### src/rtl/score_text_writer_if.sv
// Character RAM write port: address, glyph, active-low strobe and busy flag,
// grouped so the score writer and the text screen share one bundle.
interface score_text_writer_if;
    logic [11:0] oCharAddr;
    logic [7:0]  oCharData;
    logic        oChar_nWr;
    logic        oBusy;

    modport master (
        output oCharAddr,
        output oCharData,
        output oChar_nWr,
        output oBusy
    );

    modport slave (
        input oCharAddr,
        input oCharData,
        input oChar_nWr,
        input oBusy
    );
endinterface

### src/rtl/score_text_writer.sv
// Score glyph writer: snapshots scores/wins on change or restart and issues a
// four-character setup/strobe/hold write burst into the text-screen RAM.
module score_text_writer #(
    parameter logic [11:0] P1_ADDR = 12'h05B,
    parameter logic [11:0] P2_ADDR = 12'h06A
) (
    input  logic                        iVGA_CLK,
    input  logic                        iRST_n,
    input  logic                        start_n,
    input  logic [4:0]                  p1Score,
    input  logic [4:0]                  p2Score,
    input  logic                        p1Wins,
    input  logic                        p2Wins,
    score_text_writer_if.master         charBus
);

    typedef enum logic [2:0] {
        IDLE   = 3'd0,
        SNAP   = 3'd1,
        SETUP  = 3'd2,
        STROBE = 3'd3,
        HOLD   = 3'd4,
        DONE   = 3'd5
    } state_t;

    state_t      state_r;
    logic [11:0] charAddr_r;
    logic [7:0]  charData_r;
    logic        charNwr_r;
    logic        busy_r;
    logic [4:0]  shadowP1_r;
    logic [4:0]  shadowP2_r;
    logic        shadowW1_r;
    logic        shadowW2_r;
    logic [4:0]  snapP1_r;
    logic [4:0]  snapP2_r;
    logic        snapW1_r;
    logic        snapW2_r;
    logic        refresh_r;
    logic [1:0]  idx_r;
    logic [1:0]  nextIdx_s;
    logic        trigger_s;

    // Tens digit by compare-and-subtract; a win replaces the score with "W ".
    function automatic logic [7:0] glyphCode(input logic [4:0] score,
                                             input logic       win,
                                             input logic       onesDigit);
        logic [7:0] tens;
        logic [4:0] rem;
        if (score >= 5'd30) begin
            tens = 8'h33;
            rem  = score - 5'd30;
        end else if (score >= 5'd20) begin
            tens = 8'h32;
            rem  = score - 5'd20;
        end else if (score >= 5'd10) begin
            tens = 8'h31;
            rem  = score - 5'd10;
        end else begin
            tens = 8'h20;
            rem  = score;
        end
        if (win) begin
            glyphCode = onesDigit ? 8'h20 : 8'h57;
        end else begin
            glyphCode = onesDigit ? (8'h30 + {3'b000, rem}) : tens;
        end
    endfunction

    function automatic logic [7:0] charFor(input logic [1:0] idx,
                                           input logic [4:0] s1, input logic [4:0] s2,
                                           input logic w1, input logic w2);
        case (idx)
            2'd0:    charFor = glyphCode(s1, w1, 1'b0);
            2'd1:    charFor = glyphCode(s1, w1, 1'b1);
            2'd2:    charFor = glyphCode(s2, w2, 1'b0);
            2'd3:    charFor = glyphCode(s2, w2, 1'b1);
            default: charFor = 8'h20;
        endcase
    endfunction

    function automatic logic [11:0] addrFor(input logic [1:0] idx);
        case (idx)
            2'd0:    addrFor = P1_ADDR;
            2'd1:    addrFor = P1_ADDR + 12'd1;
            2'd2:    addrFor = P2_ADDR;
            2'd3:    addrFor = P2_ADDR + 12'd1;
            default: addrFor = P1_ADDR;
        endcase
    endfunction

    assign nextIdx_s = idx_r + 2'd1;
    assign trigger_s = refresh_r
                     || (p1Score != shadowP1_r) || (p2Score != shadowP2_r)
                     || (p1Wins  != shadowW1_r) || (p2Wins  != shadowW2_r);

    // Burst sequencer with registered write-port outputs.
    always_ff @(posedge iVGA_CLK) begin
        if (!iRST_n) begin
            state_r    <= IDLE;
            charAddr_r <= 12'h000;
            charData_r <= 8'h00;
            charNwr_r  <= 1'b1;
            busy_r     <= 1'b0;
            shadowP1_r <= 5'd0;
            shadowP2_r <= 5'd0;
            shadowW1_r <= 1'b0;
            shadowW2_r <= 1'b0;
            snapP1_r   <= 5'd0;
            snapP2_r   <= 5'd0;
            snapW1_r   <= 1'b0;
            snapW2_r   <= 1'b0;
            refresh_r  <= 1'b1;
            idx_r      <= 2'd0;
        end else begin
            case (state_r)
                IDLE: begin
                    if (trigger_s) begin
                        state_r <= SNAP;
                        busy_r  <= 1'b1;
                    end else begin
                        state_r <= IDLE;
                    end
                end
                SNAP: begin
                    snapP1_r   <= p1Score;
                    snapP2_r   <= p2Score;
                    snapW1_r   <= p1Wins;
                    snapW2_r   <= p2Wins;
                    refresh_r  <= 1'b0;
                    idx_r      <= 2'd0;
                    // Char 0 is driven straight from the inputs being captured.
                    charAddr_r <= addrFor(2'd0);
                    charData_r <= charFor(2'd0, p1Score, p2Score, p1Wins, p2Wins);
                    state_r    <= SETUP;
                end
                SETUP: begin
                    charNwr_r <= 1'b0;
                    state_r   <= STROBE;
                end
                STROBE: begin
                    charNwr_r <= 1'b1;
                    state_r   <= HOLD;
                end
                HOLD: begin
                    if (idx_r != 2'd3) begin
                        idx_r      <= nextIdx_s;
                        charAddr_r <= addrFor(nextIdx_s);
                        charData_r <= charFor(nextIdx_s, snapP1_r, snapP2_r, snapW1_r, snapW2_r);
                        state_r    <= SETUP;
                    end else begin
                        state_r <= DONE;
                    end
                end
                DONE: begin
                    shadowP1_r <= snapP1_r;
                    shadowP2_r <= snapP2_r;
                    shadowW1_r <= snapW1_r;
                    shadowW2_r <= snapW2_r;
                    busy_r     <= 1'b0;
                    state_r    <= IDLE;
                end
                default: begin
                    charNwr_r <= 1'b1;
                    busy_r    <= 1'b0;
                    state_r   <= IDLE;
                end
            endcase
            // Restart request outranks the clear in SNAP so a held start_n re-runs.
            if (!start_n) begin
                refresh_r <= 1'b1;
            end else begin
                refresh_r <= (state_r == SNAP) ? 1'b0 : refresh_r;
            end
        end
    end

    assign charBus.oCharAddr = charAddr_r;
    assign charBus.oCharData = charData_r;
    assign charBus.oChar_nWr = charNwr_r;
    assign charBus.oBusy     = busy_r;

endmodule

### src/flat_wrapper.sv
// flat-port wrapper written by rule: the top's interface ports become plain ports
module score_text_writer_flat 
#(
    parameter logic [11:0] P1_ADDR = 12'h05B,
    parameter logic [11:0] P2_ADDR = 12'h06A
)
  (iVGA_CLK, iRST_n, start_n, p1Score, p2Score, p1Wins, p2Wins, charBus_oCharAddr, charBus_oCharData, charBus_oChar_nWr, charBus_oBusy);
  score_text_writer_if charBus_i ();
  input  logic iVGA_CLK;
  input  logic iRST_n;
  input  logic start_n;
  input  logic [4:0] p1Score;
  input  logic [4:0] p2Score;
  input  logic p1Wins;
  input  logic p2Wins;
  output wire logic [$bits(charBus_i.oCharAddr)-1:0] charBus_oCharAddr;
  output wire logic [$bits(charBus_i.oCharData)-1:0] charBus_oCharData;
  output wire logic [$bits(charBus_i.oChar_nWr)-1:0] charBus_oChar_nWr;
  output wire logic [$bits(charBus_i.oBusy)-1:0] charBus_oBusy;
  assign charBus_oCharAddr = charBus_i.oCharAddr;
  assign charBus_oCharData = charBus_i.oCharData;
  assign charBus_oChar_nWr = charBus_i.oChar_nWr;
  assign charBus_oBusy = charBus_i.oBusy;
  score_text_writer #(.P1_ADDR(P1_ADDR), .P2_ADDR(P2_ADDR)) u_core (.iVGA_CLK(iVGA_CLK), .iRST_n(iRST_n), .start_n(start_n), .p1Score(p1Score), .p2Score(p2Score), .p1Wins(p1Wins), .p2Wins(p2Wins), .charBus(charBus_i));
endmodule
### config.mk
export PLATFORM = asap7
export DESIGN_NAME = score_text_writer_flat
export DESIGN_NICKNAME = d
export VERILOG_FILES = /design/src/rtl/score_text_writer_if.sv /design/src/rtl/score_text_writer.sv /design/src/flat_wrapper.sv
export SDC_FILE = /design/constraint.sdc
export NUM_CORES = 1
export LEC_CHECK = 0
export BUFFER_PORTS_ARGS = -buffer_cell BUFx2_ASAP7_75t_R
export CAP_MARGIN = 20
export CELL_PAD_IN_SITES_DETAIL_PLACEMENT = 1
export CELL_PAD_IN_SITES_GLOBAL_PLACEMENT = 2
export CORE_AREA = 0.5 0.5 10.9 11.1
export CORNER = WC
export DETAILED_ROUTE_END_ITERATION = 16
export DIE_AREA = 0 0 11.4 11.6
export HOLD_SLACK_MARGIN = 5.0
export PLACE_DENSITY = 0.9
export SLEW_MARGIN = 20
export SYNTH_ARGS = -nofsm -noshare
export SYNTH_HDL_FRONTEND = slang
export SYNTH_SLANG_ARGS = --single-unit
export TNS_END_PERCENT = 10
### constraint.sdc
# times in ps, capacitances in fF
create_clock -name iVGA_CLK -period 510 [get_ports iVGA_CLK]
set_clock_uncertainty 5 [all_clocks]
set_input_delay 51 -clock iVGA_CLK [delete_from_list [all_inputs] [get_ports iVGA_CLK]]
set_output_delay 51 -clock iVGA_CLK [all_outputs]
set_load 0.5 [all_outputs]
==> metrics.txt <==
Max Cap Violations=0; pre-CTS setup slack=80.0 ps; Clock transition at path regs=60 ps; Worst Path Required=595 ps; sum of buffers and inverters on the critical path=0; Worst Tran Pin Value=161 ps; period utilization=84.6%; Core ar.=109 um^2; setup TNS=0 ps; Critical Path AT=517 ps; Area growth syn-to-layout=4.40%; Remaining Overflow, GRT=0; Cell Count, Final, Fillers Out=404; Setup CP Type=reg2reg; RePlAce Congestion=0.572; Crit path max-delay family=simple AND/OR/NAND/NOR gates; CP endpoint kind=flip-flop; cells along the critical path=NAND2x1 > OA211x2 > OR4x1 > OR4x2 > OA21x2; FF+latch count, synth=44; largest net degree at the start of global routing=27; Die Y=11.6 um; Setup-failing EPs final=0; die area=132 um^2; Die Width=11.4 um; placed cell count=394; max-slew violations=0; number of remaining DRC errors=0; power per cell area=4310 nW/um^2; Clk Latency, worst-skew pair=82 ps; cts repair resizes=0; Ports=37; H-tree levels=2; initial DRC count=67; post-synth design cell area=38.8 um^2; crit start category=flip-flop; slowest stage cell, crit path=DFFHQNx1; # diodes=0; FMAX=2.32 GHz; VDD IR max=1690 uV; Avg WL per Cell=1.94 um; final worst path period need=432 ps; post-CTS setup buffer count=0; hold crit path type=in2reg; first-pass GRT wire length=1270 um; Fin. Hold Viols=0; Post-Syn Area per Cell=0.118 um^2; total power=0.000174 W; Routed WL=783 um; hpwl dp=591 um; max_slew headroom=49.6%; std cell rows=39; RSZ-0062 raised after global routing=false; CTS sink count=44; total iterations of the first detailed-routing run=3; layout net count=340; GRT Overall Usage=7.28%; flop-to-flop setup slack=78 ps; fraction of registers with async set/reset=0%; post-synthesis sequential area ratio=33.1%; Initial Utilization=35.7%; status=completed; Bufs on Longest Clock Path=2; post-route ant nets=0; via count=2713; Ys Warns=1; Num CTS Buffers=5; prevailing post-synth register cell=DFFHQNx1; Post-Syn Instances=329; vias in the first global route=2570; CP max stage delay=154 ps; crit path max fanout=13; CTS tree=built; Clk Tree Root Cell=BUFx2; share of layout cells above drive strength 1=43.3%; Via density=6.72; leakage=492 nW; Setup WS post-layout=78.4 ps; fin util=37.3%; synth unique cells=36; most frequent cells in the layout=INVx1 (45), OA211x2 (45), DFFHQNx1 (44); Buffers on Ports=30
[Yosys cell counts (4+ instances only)]
cell type  instances  share of area, %
OR3x1              7               1.6
BUFx3              9               2.0
AND2x2             8               1.8
AO21x1            10               2.3
OR2x2             13               2.9
INVx1             45               5.1
XNOR2x2            5               2.1
DFFHQNx1          44                33
NOR2x1             4              0.90
OA211x2           45                14
AND3x1            21               4.7
NAND2x1           17               3.8
OR4x1              4               1.1
OAI21x1            4               1.2
BUFx2             42               7.9
AO32x1             5               1.5
OA21x2            16               4.2
[cell type report]
class	instances	area (um^2)
tie	6	0.262
fill	679	68.1
inverter	48	2.14
multi-input combinational	182	19.5
timing repair buffer	38	2.80
clock buffer	8	0.627
sequential	44	12.8
tap	78	2.27
[sequential cells by signal (all words and copies together), names as in the netlist]
name / flops
u_core.state_r: 3
u_core.charBus.oChar_nWr: 1
u_core.shadowP1_r: 5
u_core.snapP2_r: 5
u_core.snapW1_r: 1
u_core.idx_r: 2
u_core.shadowW2_r: 1
u_core.snapP1_r: 5
u_core.refresh_r: 1
u_core.shadowP2_r: 5
u_core.charBus.oBusy: 1
u_core.snapW2_r: 1
u_core.charBus.oCharData: 7
u_core.shadowW1_r: 1
u_core.charBus.oCharAddr: 5
[routing by layer]
layer  global-route usage, %  wire length (um)  part of all wire [%]  up-vias
M7                         0                 0                     0        -
M3                      14.3               377                    48      117
M1                         -                 -                     -     1086
M6                         0                 0                     0        0
M2                      17.9               344                    44     1482
M4                      1.84                48                   6.1       28
M5                      1.31                12                   1.5        0
[logic make-up after synthesis]
kind of cell / after synthesis / synth area share (%)
AND/OR/NAND/NOR: 80 / 18.6
flip-flops: 44 / 33.1
AO/OA/AOI/OAI: 94 / 28.3
other: 1 / 0.113
buffers and inverters: 102 / 16.4
XOR/XNOR: 8 / 3.42
[metrics by stage]
stage	hold WS (ps)	area (um^2)
2_1_floorplan	69.7	39.0
3_3_place_gp	82.3	39.7
3_5_place_dp	82.1	39.7
4_1_cts	6.01	40.4
5_1_grt	12.5	40.5
6_report	15.6	40.5
[final timing paths]
path                                 endpoint                   startpoint  cells past startpoint
setup / recovery  u_core.charBus.oCharData[1]              u_core.idx_r[1]                      5
hold / removal               u_core.refresh_r                      start_n                      4
setup reg to reg  u_core.charBus.oCharData[1]              u_core.idx_r[1]                      5
hold reg to reg   u_core.charBus.oCharData[6]  u_core.charBus.oCharData[6]                      1
[where the power goes]
part	switching [W]	internal, W
clock network	0.0000249	0.0000136
logic	0.0000192	0.0000212
registers	0.00000653	0.0000886
total	0.0000506	0.000123
[what timing repair did]
| item | in CTS | in global routing |
|---|---|---|
| hold buffers | 1 | 1 |
| hold endpoints to repair | 1 | 1 |
| setup endpoints to repair | 0 | 0 |
[tightest hold or removal path, delay by kind of cell]
kind / cells / cell delay, ps
AOI/OAI and AO/OA: 1 / 31
buffers and inverters: 3 / 52
No activity file was read; power rests on OpenSTA's default activity.
